### src/rtl/fft_pkg.sv
// Shared definitions for the FFT stage address generators (read and write side):
// FSM state encodings, half-span derivation and an address bit-reversal helper.
package fft_pkg;

   // One-hot-ish state encoding shared by the read and write generators.
   typedef enum logic [2:0] {
      IDLE = 3'b001,
      WR_1 = 3'b010,
      WR_2 = 3'b011,
      DONE = 3'b100
   } fft_state_t;

   // Widest address the bit-reversal helper handles.
   localparam int ADDR_W_MAX = 32;

   // Butterfly half-span H = 2^(stage-1) for a radix-2 stage (stage counts from 1).
   function automatic int half_span(input int stage);
      return 1 << (stage - 1);
   endfunction

   // Reverse the low 'size' bits of addr; bits above 'size' come back as zero.
   function automatic logic [ADDR_W_MAX-1:0] bit_rev(input logic [ADDR_W_MAX-1:0] addr,
                                                     input int size);
      logic [ADDR_W_MAX-1:0] rev;
      rev = '0;
      for (int i = 0; i < ADDR_W_MAX; i++) begin
         if (i < size) begin
            rev[i] = addr[size-1-i];
         end
      end
      return rev;
   endfunction

endpackage

### src/rtl/fft_wr_addr_gen.sv
// Write-side address generator for one radix-2 FFT stage.
// Accepts butterfly results in the read side's pair order, registers each sample,
// issues the in-place write address into the ping-pong RAM with en_wr, and pulses
// stage_done once all N results are written.
// Optional build macro FFT_WR_BITREV_EN: on the final stage (stage_FFT == SIZE) the
// write address is bit-reversed so the output buffer lands in natural order.
module fft_wr_addr_gen
   import fft_pkg::*;
#(
   parameter int stage_FFT = 2,
   parameter int N         = 16,
   parameter int SIZE      = 4,
   parameter int DATA_W    = 16
) (
   input  logic              clk,
   input  logic              rst_n,
   input  logic              start_stage,
   input  logic              in_valid,
   input  logic [DATA_W-1:0] in_re,
   input  logic [DATA_W-1:0] in_im,
   output logic              en_wr,
   output logic [SIZE-1:0]   wr_ptr,
   output logic [DATA_W-1:0] wr_re,
   output logic [DATA_W-1:0] wr_im,
   output logic              busy,
   output logic              stage_done,
   output logic              drop_err
);

   // Half-span and derived counter constants, all truncated to the counter width.
   // For the final stage 2H equals N, so the group step wraps g back to 0.
   localparam int            H        = half_span(stage_FFT);
   localparam logic [SIZE-1:0] H_V      = SIZE'(H);
   localparam logic [SIZE-1:0] K_LAST_V = SIZE'(H - 1);
   localparam logic [SIZE-1:0] G_STEP_V = SIZE'(2 * H);
   localparam logic [SIZE-1:0] LAST_V   = SIZE'(N - 1);

   fft_state_t      state_reg;
   logic [SIZE-1:0] g_reg;      // base address of the current butterfly group
   logic [SIZE-1:0] k_reg;      // offset of the current pair inside the group

   logic [SIZE-1:0] addr_lo;    // first element of the pair
   logic [SIZE-1:0] addr_hi;    // second element of the pair, H above the first

   // In-place addresses of the current butterfly pair.
   assign addr_lo = g_reg + k_reg;
   assign addr_hi = addr_lo + H_V;

   // Final RAM address: optionally bit-reversed on the last stage only.
   function automatic logic [SIZE-1:0] map_addr(input logic [SIZE-1:0] a);
`ifdef FFT_WR_BITREV_EN
      if (stage_FFT == SIZE) begin
         return SIZE'(bit_rev(ADDR_W_MAX'(a), SIZE));
      end
      return a;
`else
      return a;
`endif
   endfunction

   // Stage FSM with group/pair counters and registered write port.
   always_ff @(posedge clk or negedge rst_n) begin
      if (!rst_n) begin
         state_reg  <= IDLE;
         g_reg      <= '0;
         k_reg      <= '0;
         en_wr      <= 1'b0;
         wr_ptr     <= '0;
         wr_re      <= '0;
         wr_im      <= '0;
         busy       <= 1'b0;
         stage_done <= 1'b0;
         drop_err   <= 1'b0;
      end else begin
         // Strobes default low; address and data hold between writes.
         en_wr      <= 1'b0;
         stage_done <= 1'b0;

         case (state_reg)
            IDLE: begin
               if (in_valid) begin
                  drop_err <= 1'b1;
               end
               if (start_stage) begin
                  state_reg <= WR_1;
                  busy      <= 1'b1;
                  // A sample arriving alongside the arm pulse is still dropped.
                  drop_err  <= in_valid;
               end
            end

            WR_1: begin
               if (in_valid) begin
                  wr_ptr    <= map_addr(addr_lo);
                  en_wr     <= 1'b1;
                  wr_re     <= in_re;
                  wr_im     <= in_im;
                  state_reg <= WR_2;
               end
            end

            WR_2: begin
               if (in_valid) begin
                  wr_ptr <= map_addr(addr_hi);
                  en_wr  <= 1'b1;
                  wr_re  <= in_re;
                  wr_im  <= in_im;
                  if (k_reg == K_LAST_V) begin
                     k_reg <= '0;
                     g_reg <= g_reg + G_STEP_V;
                  end else begin
                     k_reg <= k_reg + 1'b1;
                  end
                  if (addr_hi == LAST_V) begin
                     state_reg <= DONE;
                  end else begin
                     state_reg <= WR_1;
                  end
               end
            end

            DONE: begin
               stage_done <= 1'b1;
               busy       <= 1'b0;
               g_reg      <= '0;
               k_reg      <= '0;
               state_reg  <= IDLE;
               if (in_valid) begin
                  drop_err <= 1'b1;
               end
            end

            default: begin
               state_reg <= IDLE;
               busy      <= 1'b0;
               g_reg     <= '0;
               k_reg     <= '0;
            end
         endcase
      end
   end

endmodule

### config.mk
export PLATFORM = ihp-sg13g2
export DESIGN_NAME = fft_wr_addr_gen
export DESIGN_NICKNAME = d
export VERILOG_FILES = /design/src/rtl/fft_pkg.sv /design/src/rtl/fft_wr_addr_gen.sv
export SDC_FILE = /design/constraint.sdc
export NUM_CORES = 1
export LEC_CHECK = 0
export BUFFER_PORTS_ARGS = -buffer_cell sg13g2_buf_2
export CAP_MARGIN = 10
export CORE_ASPECT_RATIO = 0.6
export CORE_UTILIZATION = 38
export DETAILED_ROUTE_END_ITERATION = 7
export SLEW_MARGIN = 20
export SYNTH_ARGS = -nofsm -noshare
export SYNTH_HDL_FRONTEND = slang
export SYNTH_SLANG_ARGS = --single-unit
### constraint.sdc
create_clock -name clk -period 1.1 [get_ports clk]
set_input_delay 0.11 -clock clk [delete_from_list [all_inputs] [get_ports clk]]
set_output_delay 0.11 -clock clk [all_outputs]
set_load 0.03 [all_outputs]
### ihp-sg13g2_excerpts/config.mk
# From ihp-sg13g2/config.mk (excerpt)
# A value set with ?= is a default, which the design's own settings replace.
export DONT_USE_CELLS += \
sg13g2_lgcp_1 \
sg13g2_sighold \
sg13g2_slgcp_1 \
sg13g2_dfrbp_2
export IO_PLACER_V ?= Metal2
export IO_PLACER_H ?= Metal3
export CORE_MARGIN ?= 17.5
export PLACE_DENSITY ?= 0.65
export MIN_ROUTING_LAYER    ?= Metal2
export MAX_ROUTING_LAYER    ?= Metal5
### ihp-sg13g2_excerpts/tech.lef
# From ihp-sg13g2/lef/sg13g2_tech.lef (excerpt)
LAYER Metal2
  TYPE ROUTING ;
  DIRECTION VERTICAL ;
  PITCH 0.48 ;
  WIDTH 0.20 ;
END Metal2
LAYER Metal3
  TYPE ROUTING ;
  DIRECTION HORIZONTAL ;
  PITCH 0.42 ;
  WIDTH 0.20 ;
END Metal3
LAYER Metal4
  TYPE ROUTING ;
  DIRECTION VERTICAL ;
  PITCH 0.48 ;
  WIDTH 0.20 ;
END Metal4
LAYER Metal5
  TYPE ROUTING ;
  DIRECTION HORIZONTAL ;
  PITCH 0.42 ;
  WIDTH 0.20 ;
END Metal5
# From ihp-sg13g2/lef/sg13g2_stdcell.lef (excerpt)
SITE CoreSite
  CLASS CORE ;
  SIZE 0.48 BY 3.78 ;
END CoreSite
### ihp-sg13g2_excerpts/setRC.tcl
# From ihp-sg13g2/setRC.tcl (excerpt)
# Resistance in kohm and capacitance in pF, per um of wire. Final timing uses extracted values instead.
set_layer_rc -layer Metal2 -resistance 2.53519E-03 -capacitance 1.69121E-04
set_layer_rc -layer Metal3 -resistance 1.54329E-03 -capacitance 1.82832E-04
set_layer_rc -layer Metal4 -resistance 6.31424E-04 -capacitance 1.66454E-04
set_layer_rc -layer Metal5 -resistance 6.84051E-04 -capacitance 8.57431E-05
set_wire_rc -signal -resistance 2.07259E-03 -capacitance 1.73072E-04
set_wire_rc -clock -resistance 2.48603E-03 -capacitance 1.44812E-04
### ihp-sg13g2_excerpts/cells.lib
/* Excerpt of the cell library that the flow read, with its values unchanged. It holds, for a
   selection of cell families, the type with the most instances after synthesis of run 1. Some cells
   of the worst setup path after layout of run 1 are included. Delay tables are given for some arcs
   of that path, cut to the rows and columns near its slews and loads. Of an arc's conditions, only
   those that set its delay on the path are kept. Further tables are examples, with their first few
   index points only. Everything else is left out. */
/* ihp-sg13g2/lib/sg13g2_stdcell_typ_1p20V_25C.lib */
library (sg13g2_stdcell_typ_1p20V_25C) {
  delay_model : table_lookup;
  capacitive_load_unit (1,pf);
  leakage_power_unit : "1pW";
  time_unit : "1ns";
  voltage_unit : "1V";
  nom_temperature : 25;
  nom_voltage : 1.2;
  operating_conditions (sg13g2_stdcell_typ_1p20V_25C) {
    process : 1;
    temperature : 25;
    voltage : 1.2;
  }
  lu_table_template (TIMING_DELAY_7x7ds1) {
    variable_1 : input_net_transition;
    variable_2 : total_output_net_capacitance;
  }
  power_lut_template (passive_POWER_7x1ds1) {
    variable_1 : input_transition_time;
  }
  cell (sg13g2_and2_1) {
    area : 9.072;
    cell_leakage_power : 137.61;
    pin (X) {
      direction : "output";
      function : "(A*B)";
    }
    pin (A) {
      direction : "input";
      capacitance : 0.00254256;
      rise_capacitance : 0.00254437;
      fall_capacitance : 0.00254074;
    }
    pin (B) {
      direction : "input";
      capacitance : 0.00253612;
      rise_capacitance : 0.0025895;
      fall_capacitance : 0.00248274;
    }
  }
  cell (sg13g2_buf_1) {
    area : 7.2576;
    pin (X) {
      direction : "output";
      function : "A";
      timing () {
        related_pin : "A";
        timing_sense : positive_unate;
        timing_type : combinational;
        cell_rise (TIMING_DELAY_7x7ds1) {
          index_1 ("0.0186, 0.0966");
          index_2 ("0.001, 0.0234, 0.039, 0.0648");
          values ( \
            "0.0497009, 0.115315, 0.158891, 0.230819", \
            "0.0829743, 0.149228, 0.192875, 0.26469" \
          );
        }
      }
    }
    pin (A) {
      direction : "input";
      capacitance : 0.00226339;
      rise_capacitance : 0.00229273;
      fall_capacitance : 0.00223405;
    }
  }
  cell (sg13g2_dfrbpq_1) {
    area : 48.9888;
    cell_leakage_power : 510.516;
    pin (Q) {
      direction : "output";
      function : "IQ";
      timing () {
        related_pin : "CLK";
        timing_sense : non_unate;
        timing_type : rising_edge;
        cell_rise (TIMING_DELAY_7x7ds1) {
          index_1 ("0.0186, 0.0966");
          index_2 ("0.0234, 0.039, 0.0648");
          values ( \
            "0.221556, 0.264872, 0.336742", \
            "0.259702, 0.303134, 0.374646" \
          );
        }
      }
    }
    pin (CLK) {
      direction : "input";
      capacitance : 0.00276968;
      rise_capacitance : 0.00296935;
      fall_capacitance : 0.00253673;
      internal_power () {
        rise_power (passive_POWER_7x1ds1) {
          index_1 ("0.0186, 0.0966, 0.174");
          values ( \
            "0.0110468, 0.0106605, 0.0106869" \
          );
        }
      }
    }
    pin (D) {
      direction : "input";
      capacitance : 0.00141962;
      rise_capacitance : 0.00140953;
      fall_capacitance : 0.00142972;
    }
    pin (RESET_B) {
      direction : "input";
      capacitance : 0.00508666;
      rise_capacitance : 0.00509659;
      fall_capacitance : 0.00507838;
    }
    ff (IQ,IQN) {
      clear : "RESET_B'";
      clocked_on : "CLK";
      next_state : "D";
    }
  }
  cell (sg13g2_mux2_1) {
    area : 18.144;
    cell_leakage_power : 246.339;
    pin (X) {
      direction : "output";
      function : "(!S*A0)+(S*A1)";
      timing () {
        related_pin : "S";
        timing_sense : negative_unate;
        timing_type : combinational;
        when : "(A0 * !A1)";
        cell_fall (TIMING_DELAY_7x7ds1) {
          index_1 ("0.0966, 0.174, 0.3294");
          index_2 ("0.001, 0.0234, 0.039");
          values ( \
            "0.171992, 0.237997, 0.274246", \
            "0.193266, 0.259153, 0.295551", \
            "0.223782, 0.289763, 0.326061" \
          );
        }
      }
    }
    pin (A0) {
      direction : "input";
      capacitance : 0.00278055;
      rise_capacitance : 0.00282301;
      fall_capacitance : 0.00273808;
    }
    pin (A1) {
      direction : "input";
      capacitance : 0.00288461;
      rise_capacitance : 0.0029269;
      fall_capacitance : 0.00284232;
    }
    pin (S) {
      direction : "input";
      capacitance : 0.00505031;
      rise_capacitance : 0.00509659;
      fall_capacitance : 0.00500403;
    }
  }
  cell (sg13g2_nand2_1) {
    area : 7.2576;
    cell_leakage_power : 81.2456;
    pin (Y) {
      direction : "output";
      function : "!(A*B)";
    }
    pin (A) {
      direction : "input";
      capacitance : 0.00288593;
      rise_capacitance : 0.00292764;
      fall_capacitance : 0.00284422;
    }
    pin (B) {
      direction : "input";
      capacitance : 0.00297812;
      rise_capacitance : 0.00309603;
      fall_capacitance : 0.0028602;
    }
  }
  cell (sg13g2_nand3b_1) {
    area : 12.7008;
    pin (Y) {
      direction : "output";
      function : "!(!A_N*B*C)";
      timing () {
        related_pin : "A_N";
        timing_sense : positive_unate;
        timing_type : combinational;
        cell_rise (TIMING_DELAY_7x7ds1) {
          index_1 ("0.0186, 0.0966, 0.174");
          index_2 ("0.001, 0.0234");
          values ( \
            "0.0549079, 0.1195", \
            "0.088347, 0.153572", \
            "0.109583, 0.17525" \
          );
        }
      }
    }
    pin (A_N) {
      direction : "input";
      capacitance : 0.00222256;
      rise_capacitance : 0.00225252;
      fall_capacitance : 0.00219259;
    }
    pin (B) {
      direction : "input";
      capacitance : 0.00297309;
      rise_capacitance : 0.00307879;
      fall_capacitance : 0.00286738;
    }
    pin (C) {
      direction : "input";
      capacitance : 0.00298984;
      rise_capacitance : 0.00311115;
      fall_capacitance : 0.00286853;
    }
  }
  cell (sg13g2_nor2_1) {
    area : 7.2576;
    cell_leakage_power : 82.9235;
    pin (Y) {
      direction : "output";
      function : "!(A+B)";
    }
    pin (A) {
      direction : "input";
      capacitance : 0.00304068;
      rise_capacitance : 0.00301218;
      fall_capacitance : 0.00306918;
    }
    pin (B) {
      direction : "input";
      capacitance : 0.00291906;
      rise_capacitance : 0.00299277;
      fall_capacitance : 0.00284534;
    }
  }
}
# == After elaboration in Yosys (flattened, before gate mapping) ==
# Cells that the tools add are included.
# word_totals
reg_bits,51
latchBits,0
ramBits,0
romBits,0
inputBits,36
output_inout_bits,40
wordCells,58
memories,0
# classes
add_sub_neg,4
mul,0
div,0
magnitude_cmp,0
eq_ne,10
shift,0
muxes,22
bitwise_logic,2
n_reduce_logical,10
# ops
operator,n
two-way mux 4 bit,6
case mux 4 bit (2 select lines),3
two-way mux 3 bit,4
case mux 3 bit (3 select lines),1
AND reduction 3 bit,3
!= test 2 bit (second input constant),4
equality test 3 x 2 -> 1 bit (second input constant),2
two-way mux 1 bit,6
AND reduction 2 bit,3
adder 4 x 1 -> 4 bit (second input constant),1
adder 4 x 2 -> 4 bit (second input constant),1
adder 4 x 3 -> 4 bit (second input constant),1
adder 4 bit,1
equality test 4 x 1 -> 1 bit (second input constant),1
equality test 4 bit (second input constant),1
case mux 1 bit (2 select lines),2
nonzero test 2 bit,2
OR reduction 2 bit,2
equality test 3 x 1 -> 1 bit (second input constant),1
equality test 3 bit (second input constant),1
inverter 1 bit,2

# == Longest topological paths before layout ==
# Gate-level depths: netlist of run 1.
# logic_depth
depth_word,6
ltp_mapped,7
ltp_nobuf,4

# == Worst setup path before layout of run 1 ==
# Ideal clock, no wire load.
# synth_timing
kind,flip-flop to flip-flop
from,register state_reg[0]
to,register k_reg[3]
setup_time_ps,122
t_arrival_ps,817
required_ps,978
setup_slack_ps,161
path_stages_with_launch,6
n_path_buf,1
period_less_slack_ps,939
cell_sequence,dfrbpq_1 -> buf_16 -> nand3b_1 -> and3_1 -> nor3_1 -> mux2_1
# synth_between
elab_chain_len,4
elab_cells_between_ends,8
classes_between,eq/ne (4); mux (1); bitwise (1); reduce/logical (2)
# synth_lines
element,line_no,text
"start, declared",fft_wr_addr_gen.sv:38,fft_state_t state_reg;
"start signal, assigned",fft_wr_addr_gen.sv:64,state_reg <= IDLE;
"start signal, assigned",fft_wr_addr_gen.sv:85,state_reg <= WR_1;
"start signal, assigned",fft_wr_addr_gen.sv:98,state_reg <= WR_2;
equality test 3 x 2 -> 1 bit or equality test 3 x 1 -> 1 bit (tied branches),fft_wr_addr_gen.sv:79,case (state_reg)
OR reduction 2 bit (no source line),n/a,
inverter 1 bit (no source line),n/a,
AND reduction 2 bit (no source line),n/a,
"end signal, assigned",fft_wr_addr_gen.sv:112,k_reg <= k_reg + 1'b1;
"end, declared",fft_wr_addr_gen.sv:40,logic [SIZE-1:0] k_reg;
# Parallel ways exist; a longest one is shown, timed or not.
# A chain may end at the register's enable or synchronous reset.

# == Final worst setup path of run 1 ==
# layout_timing
from,register state_reg[2]
to,register wr_im[11]
# layout_between
elab_chain_len,3
elab_cells_between_ends,4
classes_between,eq/ne (2); reduce/logical (2)
# layout_lines
element,line_no,text
equality test 3 x 2 -> 1 bit,fft_wr_addr_gen.sv:79,
OR reduction 2 bit (no source line) (*),n/a,
AND reduction 2 bit (no source line) (*),n/a,
"end signal, assigned",fft_wr_addr_gen.sv:97,wr_im <= in_im;
"end signal, assigned",fft_wr_addr_gen.sv:107,wr_im <= in_im;
"end, declared",fft_wr_addr_gen.sv:24,"output logic [DATA_W-1:0] wr_im,"
# Mark *: on every way between the ends. The rest lies on a longest branch, timed or not.

# == Use of the excerpt's cells after synthesis of run 1 ==
# synth_cell_usage
cell,n,area_um2
dfrbpq_1,49,2400.5
mux2_1,37,671.3
nand2_1,7,50.8
nor2_1,7,50.8
and2_1,6,54.4
nand3b_1,3,38.1
buf_1,1,7.3
other types (20),53,604.2
total,163,3877.3

# == Slew, load and delay along the final worst setup path of run 1 ==
# With extracted wires. A load is pins plus wire; the timer also models wire resistance, so a delay can differ from the table's value at that load.
# layout_launch
kind,flip-flop to flip-flop
launch_clk_at_ns,0.2284
# layout_arcs
cell,pins,edge_in_out,wire_delay_in_ns,in_slew_ns,load_cap_pF,arc_delay_ns,t_out_ns
dfrbpq_1,CLK -> Q,rise -> rise,0.0000,0.0479,0.0267,0.2449,0.4733
nand3b_1,A_N -> Y,rise -> rise,0.0003,0.1141,0.0098,0.1189,0.5924
buf_1,A -> X,rise -> rise,0.0001,0.0678,0.0135,0.1074,0.7000
buf_1,A -> X,rise -> rise,0.0001,0.0637,0.0505,0.2100,0.9101
mux2_1,S -> X,rise -> fall,0.0010,0.2104,0.0026,0.2051,1.1162
# layout_path_end
t_arrival_ns,1.1162
required_ns,1.2144
setup_slack_ns,0.0982

==> summary.md, run 1 <==
| Metric | Value |
|---|---|
| CTS max path bufs | 2 |
| Share of post-route cells with drive strength above 1 | 0.341 |
| Cell area power density | ~1300 nW/um^2 |
| Synth area leaders | dfrbpq_1 (62%), mux2_1 (17%), buf_16 (2.3%), and2_1 (1.4%), nand3_1 (1.4%) |
| Unrepaired setup endpoints after global routing | false |
| Number of vias per cell | between 5 and 6 |
| Crit Path Class | register to register |
| ANT cells | 0 |
| Synth Area per Inst | 23.8 um^2 |
| Total design power | 0.00592 W |
| Global-route wire length before repair | between 10000 and 15000 um |
| Util after Layout | 0.481 |
| Count of yosys warnings during synthesis | 1 |
| Worst Max-Slew Pin Slew | 0.235 ns |
| First DRT Iteration DRCs | around 130 |
| Unique masters post-synth | 27 |
| Number of failing hold endpoints at the final stage | 0 |
| Clock transition at the registers of the reported paths | 0.05 ns |
| Die area | 18700 um^2 |
| Fin crit share | 0.911 |
| Post-CTS Resized | 0 |
| Detailed-routing iteration count for the pre-antenna-repair pass | 4 |
| Clock Skew | between 0.003 and 0.004 ns |
| Clock tree sinks | 49 |
| CTS tree | built |
| Top-Level Pins | between 70 and 80 |
| Largest net degree at the start of global routing | 9 |
| Number of setup buffers added after CTS | 0 |
| Sum of overflow across all layers after global routing | 0 |
| Via count | 1495 |
| Post-Route WL | 6920 um |
| Number of max-fanout violations in the final report | 0 |
| Required time of the worst setup path | 1.21 ns |
| Final Max Tran Viols | 0 |
| Worst EP arrival | 1.12 ns |
| Total Metal4 wirelength after detailed routing | 23 um |
| Num CTS Buffers | 9 |
| Clock H-tree levels | 3 |
| Upper clock frequency limit | 0.998 GHz |
| Launch instance of the worst min-delay path | in_im[9] |
| Setup slack of the critical path after layout | 0.0982 ns |
| Time the final worst path needs with I/O delays and setup | around 1.0 ns |
| Uppermost signal routing layer after detailed routing | Metal4 |
| Overall global routing resource usage | 0.0520 |
| Sum Neg Setup Slack | 0 ns |
| Effective utilization at floorplan | 0.394 |
| Nets | 298 |
| Number of maximum-capacitance constraint violations | 0 |
| Synth top area share | 0.619 |
| Outcome | complete, no violations |
| Register area share after synthesis | 0.619 |
| Number of antenna-violating nets in the routed design | 0 |
| Number of antenna violations at the first check in global routing | 0 |
| Via count of the first global-routing pass | 1643 |
| Final HPWL from detailed placement | 5550 um |
| Summed instance area of the synthesized netlist | 3880 um^2 |
| Worst-case reg-to-reg path depth | 4 |
| Place WS | about 0.093 ns |
| Length of routed wiring on Metal2 | 3310 um |
| Std-Cell Rows | 20 |
| CTS root buf | buf_4 |
| Clock insertion delay at the later pin of the skew report | 0.23 ns |
| WL per Instance | 25.9 um |
| Depth of the worst hold-timing path | 2 |
| Worst setup slack for register-to-register paths | 0.1 ns |
| Leakage Power | 345 nW |
| Worst reg2reg path endpoint | wr_im[11]$_DFFE_PN0P_ |
| Cts-stage hold buffer count | 0 |
| Metal3 Routed Length | 3590 um |
| Placer Congestion | 0.533 |
| Launch instance of the worst register-to-register path | state_reg[2]$_DFFE_PN0P_ |
| CP endpoint kind | register |
| Seq cells post-synth | 49 |
| Number of fillers in the final layout | between 500 and 600 |
| Die Width | approximately 170 um |
| Final Setup Violations | 0 |
| Startpoint class of the critical path | register |
| Largest voltage drop on the vdd net | 0.0134 V |
| Syn_nets | about 200 |
| Most instantiated library cell after synthesis | dfrbpq_1 |
| Synthesized netlist cell count | 163 |
| Overall die height | 113 um |
| Remaining DRCs | 0 |
| Worst hold slack | 0.0688 ns |
| Main flop type after synthesis | dfrbpq_1 |
| Post-synthesis to final-layout area growth | 22.1% |
| Area of the core region | 9830 um^2 |
| Worst slew margin relative to its limit | 0.906 |
| Largest area contributor in the synthesized netlist | dfrbpq_1 |
| Commonest cells in the synthesized netlist | dfrbpq_1 (49), mux2_1 (37), nand2_1 (7), nor2_1 (7) |
| Number of tap cells added at floorplan | 0 |
| Worst hold path type | input pin to register |
| Count of buffers inserted at the top-level ports | 75 |
| Largest driver fanout on the critical path | 8 |
| Biggest registers after layout | wr_im x16, wr_re x16 |
| Hold worst-path end | wr_im[9]$_DFFE_PN0P_ |
-- report_power, final --
| part | switching [W] | internal, W | total [W] |
|---|---|---|---|
| clock network | 0.000387 | 0.000321 | 0.000708 |
| registers | 0.000221 | 0.00320 | 0.00342 |
| logic | 0.00100 | 0.000790 | 0.00179 |
| total | 0.00161 | 0.00431 | 0.00592 |
-- routing by layer --
layer,up-vias,global-route usage
Metal5,-,0
Metal4,0,0
Metal3,8,0.0941
Metal2,680,0.116
Metal1,807,-
-- worst max path at each step --
stage / endpoint / depth (start not counted) / from / slack (ns)
floorplan: k_reg[3]$_DFFE_PN0P_ / 5 / state_reg[0]$_DFFE_PN1P_ / 0.16
global placement: wr_im[8]$_DFFE_PN0P_ / 4 / state_reg[2]$_DFFE_PN0P_ / 0.14
detailed placement: wr_im[10]$_DFFE_PN0P_ / 4 / state_reg[2]$_DFFE_PN0P_ / 0.09
CTS: wr_im[10]$_DFFE_PN0P_ / 4 / state_reg[2]$_DFFE_PN0P_ / 0.09
global route: wr_im[9]$_DFFE_PN0P_ / 4 / state_reg[2]$_DFFE_PN0P_ / 0.01
finish: wr_im[11]$_DFFE_PN0P_ / 4 / state_reg[2]$_DFFE_PN0P_ / 0.1
-- final cells by class --
cell class | instances | area (um^2) | area share
sequential | 49 | 2400 | 0.507
multi-input combinational | 101 | 1290 | 0.273
timing repair buffer | 95 | 842 | 0.178
clock buffer | 9 | 131 | 0.0276
clock inverter | 7 | 38.1 | 0.00805
inverter | 6 | 32.7 | 0.00690
-- worst max-delay path: stages, from the launching register on --
cell      delay (ns)
dfrbpq_1        0.24
nand3b_1        0.12
buf_1           0.11
buf_1           0.21
mux2_1          0.21
-- placed cells by master (no fill, tap or decap) --
cell type	n
a21oi_1	4
xnor2_1	2
nand2_1	7
nand2b_1	1
and3_1	1
nand4_1	4
and2_1	6
a22oi_1	1
nor2b_1	3
dfrbpq_1	49
nand3_1	6
or2_1	2
o21ai_1	6
nor4_1	1
mux2_1	37
buf_2	80
nor3_1	4
nand3b_1	3
xor2_1	2
buf_1	14
buf_4	10
inv_1	13
nor2_1	7
a21o_1	3
nand2b_2	1
-- logic make-up after synthesis --
group                  Yosys count  share of synthesized area
XOR/XNOR                         4                     0.0150
AND/OR/NAND/NOR                 46                      0.109
multiplexers                    37                      0.173
AO/OA/AOI/OAI                   14                     0.0360
buffers and inverters           13                     0.0482
flip-flops                      49                      0.619
-- through the flow --
step | area, um^2 | cells
floorplan | 3880 | 163
finish | 4730 | 267
detailed placement | 4570 | 251
CTS | 4730 | 267
global route | 4730 | 267
global placement | 4570 | 251
Note: power is estimated with default switching activity, not from simulation.
==> inputs of run 2 (changes only) <==
BUFFER_PORTS_ARGS = -buffer_cell sg13g2_buf_1   (was -buffer_cell sg13g2_buf_2)
CORE_MARGIN = 17   (was unset)
RECOVER_POWER = 25   (was unset)
==> run 2 against run 1 <==
Against the previous run:
- core utilization is 1.2 points lower
- count of clock-buffer cells in the layout stayed put
- combinational power is 6% lower
- non-clock buffer count up 3
- largest cell class unchanged
- highest routed layer unchanged
==> summary.md, run 2 (same netlist as run 1, synthesis figures left out) <==
| Metric | Value |
|---|---|
| Largest driver fanout on the critical path | 7 |
| Unrepaired setup endpoints after global routing | false |
| Largest voltage drop on the vdd net | 0.00828 V |
| Post-Route WL | 7030 um |
| Fraction of power consumed by the clock network | 0.122 |
| Startpoint class of the critical path | register |
| Die Width | 164 um |
| Global Route Metal3 Usage | 0.0987 |
| Share of post-route cells with drive strength above 1 | 0.0593 |
| Leakage Power | 350 nW |
| Relative contribution of sequential cells to total power | 0.587 |
| Time the final worst path needs with I/O delays and setup | 0.973 ns |
| Std-Cell Rows | 20 |
| Detailed-routing iteration count for the pre-antenna-repair pass | 4 |
| Place WS | 0.0764 ns |
| Launching element of the worst setup path | state_reg[2]$_DFFE_PN0P_ |
| Stages on the worst setup path | 4 |
| Global-route wire length before repair | 10800 um |
| Final Setup Violations | 0 |
| Comb power frac | 0.291 |
| Launch instance of the worst register-to-register path | state_reg[2]$_DFFE_PN0P_ |
| Cell area power density | 1260 nW/um^2 |
| Nets | 301 |
| Number of cells after detailed placement | 254 |
| Clock Skew | 0.00609 ns |
| Overall die height | 112 um |
| Clock transition at the registers of the reported paths | 0.05 ns |
| Final HPWL from detailed placement | approximately 5700 um |
| CTS tree | built |
| Worst setup slack for register-to-register paths | 0.13 ns |
| Num CTS Buffers | 9 |
| Switching share of power | 0.279 |
| Count of buffers inserted at the top-level ports | 75 |
| Worst-case reg-to-reg path depth | 4 |
| Setup slack of the critical path after layout | between 0.1 and 0.15 ns |
| Via count of the first global-routing pass | 1681 |
| Post-CTS Resized | 0 |
| Worst slew margin relative to its limit | 0.912 |
| Clock insertion delay at the later pin of the skew report | 0.23 ns |
| Metal4 GRT Util | 0 |
| WL per Instance | 26.0 um |
| Worst Max-Slew Pin Slew | 0.220 ns |
| Combined area of the multi-input logic cells | 1290 um^2 |
| Largest net degree at the start of global routing | 9 |
| Final Max Tran Viols | 0 |
| Commonest non-fill, non-tap cells in the layout | buf_1 (92), dfrbpq_1 (49), mux2_1 (37) |
| Maximum cell stage delay along the critical path | 0.24 ns |
| Critical path buffer and inverter count | 2 |
| Number of antenna-violating nets in the routed design | 0 |
| Busiest layer in global routing | Metal2 |
| Number of antenna violations at the first check in global routing | 0 |
| First DRT Iteration DRCs | 69 |
| Top-Level Pins | 76 |
| Sum of overflow across all layers after global routing | 0 |
| Worst Setup EP | wr_re[11]$_DFFE_PN0P_ |
| Number of vias per cell | between 5 and 6 |
| Remaining DRCs | 0 |
| Worst hold slack | 0.0619 ns |
| Clock H-tree levels | 3 |
| Via count | ~1500 |
| Slowest-stage cell, CP | dfrbpq_1 |
| Post-route insts no fill | 270 |
| Worst EP arrival | approximately 1.1 ns |
| Clock tree sinks | approximately 50 |
| CP Cell Sequence | nand3b_1, buf_4, buf_1, mux2_1 |
| Biggest registers after layout | wr_im x16, wr_re x16 |
| Placer Congestion | 0.546 |
| CTS root buf | buf_4 |
| Footprint of the flip-flops and latches | 2400 um^2 |
| CP endpoint kind | register |
| Required time of the worst setup path | between 1 and 1.5 ns |
| Effective utilization at floorplan | 0.394 |
| Fin crit share | 0.884 |
| Number of setup buffers added after CTS | 0 |
| Die area | 18500 um^2 |
| CTS max path bufs | 2 |
| Overall global routing resource usage | 0.0534 |
| Metal2 capacity usage during global routing | 0.116 |
| Number of tap cells added at floorplan | 0 |
| Sum Neg Setup Slack | 0 ns |
| Number of failing hold endpoints at the final stage | 0 |
| Number of maximum-capacitance constraint violations | 0 |
| Commonest non-fill, non-tap cell in the layout | buf_1 |
| Worst hold path type | input pin to register |
| Area of the core region | between 9000 and 10000 um^2 |
| Post-synthesis to final-layout area growth | 19.1% |
| Util after Layout | 0.470 |
| Worst reg2reg path endpoint | wr_re[11]$_DFFE_PN0P_ |
| Number of max-fanout violations in the final report | 0 |
| Gate family responsible for the most delay along the worst path | buffers and inverters |
| Design internal power | 0.00419 W |
| Net Switching | 0.00162 W |
| Number of fillers in the final layout | between 500 and 600 |
| Upper clock frequency limit | ~1 GHz |
| Cts-stage hold buffer count | 0 |
| ANT cells | 0 |
| Crit Path Class | register to register |
| Outcome | complete, no violations |
==> run 2: stage by stage <==
step | total power [W] | instance area [um^2]
4_1_cts | 0.00588 | 4640
3_5_place_dp | 0.00516 | 4470
5_1_grt | 0.00609 | 4620
3_3_place_gp | 0.00515 | 4470
6_report | 0.00582 | 4620
2_1_floorplan | 0.00473 | 3880
==> run 2: how the worst min path moves through the flow <==
stage / startpoint / endpoint / slack [ns] / cells past startpoint
final: in_re[6] / wr_re[6]$_DFFE_PN0P_ / 0.06 / 2
after global placement: wr_ptr[1]$_DFFE_PN0P_ / wr_ptr[1]$_DFFE_PN0P_ / 0.27 / 2
after floorplan: rst_n / busy$_DFFE_PN0P_ / 0.21 / 0
after global routing: in_re[3] / wr_re[3]$_DFFE_PN0P_ / 0.04 / 2
after CTS: in_re[6] / wr_re[6]$_DFFE_PN0P_ / 0.05 / 2
after detailed placement: wr_ptr[1]$_DFFE_PN0P_ / wr_ptr[1]$_DFFE_PN0P_ / 0.28 / 2
==> run 2: final cells by class <==
cell class              count  share of cell area
clock buffers               9              0.0283
clock inverters             7             0.00825
inverters                   6             0.00707
multi-input cells         101               0.279
flip-flops and latches     49               0.520
repair buffers             98               0.158
==> run 2: routing by layer <==
layer,up-vias,wire length (um)
Metal5,-,0
Metal4,0,4
Metal3,4,3800
Metal2,695,3220
Metal1,815,-
==> run 2: worst reg2reg max path, stage by stage (launching register included) <==
cell      delay [ns]
dfrbpq_1        0.24
nand3b_1        0.12
buf_4           0.12
buf_1           0.17
mux2_1          0.21
==> run 2: power by group through the flow <==
stage               Combinational (W)  Sequential [W]  Clock [W]
floorplan                    0.000808         0.00392          0
global placement              0.00171         0.00344          0
detailed placement            0.00171         0.00345          0
CTS                           0.00172         0.00343   0.000731
global route                  0.00183         0.00347   0.000798
finish                        0.00169         0.00341   0.000712
==> inputs of run 3 (changes only) <==
CORE_UTILIZATION = 40   (was 38)
PLACE_DENSITY = 0.66   (was unset)
==> run 3 against run 2 <==
Against the previous run:
- clock skew fell by 0.0035 ns
- fmax increased by 2.4%
- global-route usage grew 0.47 points
- sequential power barely moved
- count of clock-buffer cells in the layout did not move
- setup slack improved by 0.023 ns
- register-to-register slack better by 0.02 ns
- first-iteration DRC count rose by 74%
- final area barely moved
- core utilization grew 3.8 points
- highest routed layer unchanged
==> summary.md, run 3 (same netlist as run 1, synthesis figures left out) <==
| Metric | Value |
|---|---|
| Outcome | complete, no violations |
| Largest net degree at the start of global routing | 9 |
| Number of cells after detailed placement | about 250 |
| Number of failing hold endpoints at the final stage | 0 |
| Place WS | 0.173 ns |
| Final Setup Violations | 0 |
| ANT cells | 0 |
| Largest voltage drop on the vdd net | 0.0108 V |
| Clock insertion delay at the later pin of the skew report | 0.23 ns |
| Overall global routing resource usage | 0.0580 |
| Worst Max-Slew Pin Slew | 0.217 ns |
| Die Width | 161 um |
| Number of tap cells added at floorplan | 0 |
| Total design power | 0.00584 W |
| Time the final worst path needs with I/O delays and setup | 0.950 ns |
| WL per Instance | 27.3 um |
| Global-route wire length before repair | 11600 um |
| Count of buffers inserted at the top-level ports | 75 |
| Std-Cell Rows | 19 |
| Commonest non-fill, non-tap cell in the layout | buf_1 |
| Clock Skew | 0.00256 ns |
| DP Area | 4470 um^2 |
| Slowest-stage cell, CP | dfrbpq_1 |
| Clock tree sinks | 49 |
| Required time of the worst setup path | 1.20 ns |
| Sum of overflow across all layers after global routing | 0 |
| Clock transition at the registers of the reported paths | 0.05 ns |
| Worst hold path type | input pin to register |
| Unrepaired setup endpoints after global routing | false |
| Layout Cell Area excl Fill | 4620 um^2 |
| Worst slew margin relative to its limit | 0.914 |
| Final HPWL from detailed placement | a little under 6000 um |
| Commonest non-fill, non-tap cells in the layout | buf_1 (91), dfrbpq_1 (49), mux2_1 (37) |
| Setup slack of the critical path after layout | ~0.15 ns |
| Placer Congestion | 0.574 |
| Clock H-tree levels | 3 |
| Number of max-fanout violations in the final report | 0 |
| Cts-stage hold buffer count | 0 |
| Detailed-routing iteration count for the pre-antenna-repair pass | 4 |
| Post-CTS Resized | 0 |
| Number of maximum-capacitance constraint violations | 0 |
| Number of vias per cell | 5.76 |
| First DRT Iteration DRCs | 120 |
| Final Max Tran Viols | 0 |
| Remaining DRCs | 0 |
| CTS root buf | buf_4 |
| Effective utilization at floorplan | 0.426 |
| Area of the core region | 9100 um^2 |
| Via count | 1545 |
| Die area | 17800 um^2 |
| Startpoint class of the critical path | register |
| Number of antenna violations at the first check in global routing | 0 |
| Num CTS Buffers | 9 |
| Number of setup buffers added after CTS | 0 |
| Share of post-route cells with drive strength above 1 | 0.0560 |
| Sum Neg Setup Slack | 0 ns |
| Number of fillers in the final layout | 519 |
| Biggest registers after layout | wr_im x16, wr_re x16 |
| Post-synthesis to final-layout area growth | 19.1% |
| Worst EP arrival | 1.05 ns |
| Nets | between 200 and 300 |
| Upper clock frequency limit | 1.05 GHz |
| Via count of the first global-routing pass | 1738 |
| Overall die height | roughly 110 um |
| Cell area power density | about 1300 nW/um^2 |
| Crit Path Class | register to register |
| Leakage Power | 303 nW |
| Number of antenna-violating nets in the routed design | 0 |
| CTS max path bufs | 2 |
| Top-Level Pins | 76 |
| CTS tree | built |
| Post-route insts no fill | 268 |
| Maximum cell stage delay along the critical path | 0.21 ns |
| CP endpoint kind | register |
| CP Cell Sequence | nand2b_2, nand3_1, buf_1, nand4_1, a21oi_1 |
| Post-Route WL | 7310 um |
| Largest driver fanout on the critical path | 5 |
| Fin crit share | 0.863 |
## run 3: path summary, 6_finish.rpt
kind,start,cells past startpoint,slack [ns],end
hold reg to reg,wr_ptr[1]$_DFFE_PN0P_,2,0.30,wr_ptr[1]$_DFFE_PN0P_
min in group asynchronous,rst_n,1,0.17,wr_re[10]$_DFFE_PN0P_
setup reg to reg,state_reg[1]$_DFFE_PN0P_,5,0.15,k_reg[2]$_DFFE_PN0P_
hold / removal,in_re[12],2,0.06,wr_re[12]$_DFFE_PN0P_
setup / recovery,state_reg[1]$_DFFE_PN0P_,5,0.15,k_reg[2]$_DFFE_PN0P_
max in group asynchronous,rst_n,3,0.44,wr_im[6]$_DFFE_PN0P_
## run 3: through the flow
step | hold slack (ns) | util
floorplan | 0.207 | -
global placement | 0.279 | 0.491
detailed placement | 0.290 | 0.491
CTS | 0.0511 | 0.510
global route | 0.0445 | 0.507
finish | 0.0643 | 0.507
## run 3: worst max-delay path, delay by kind of cell (launching register included)
kind | cells | cell delay, ns
simple gates | 3 | 0.39
flops | 1 | 0.21
compound gates | 1 | 0.10
buf+inv | 1 | 0.11
## run 3: power breakdown
group          internal, W  switching (W)
registers          0.00320       0.000223
logic             0.000683        0.00103
clock network     0.000321       0.000392
## run 3: per-layer routing
layer | vias to the layer above | global-route usage | routed length (um)
Metal1 | 813 | - | -
Metal2 | 711 | 0.134 | 3580
Metal3 | 21 | 0.102 | 3650
Metal4 | 0 | 0 | 84
Metal5 | - | 0 | 0
## run 3: cell type report
type                            count  area [um^2]  area share
Inverter                            6         32.7     0.00707
Sequential cell                    49         2400       0.520
Clock buffer                        9          131      0.0283
Clock inverter                      7         38.1     0.00825
Timing Repair Buffer               96          726       0.157
Multi-Input combinational cell    101         1290       0.279
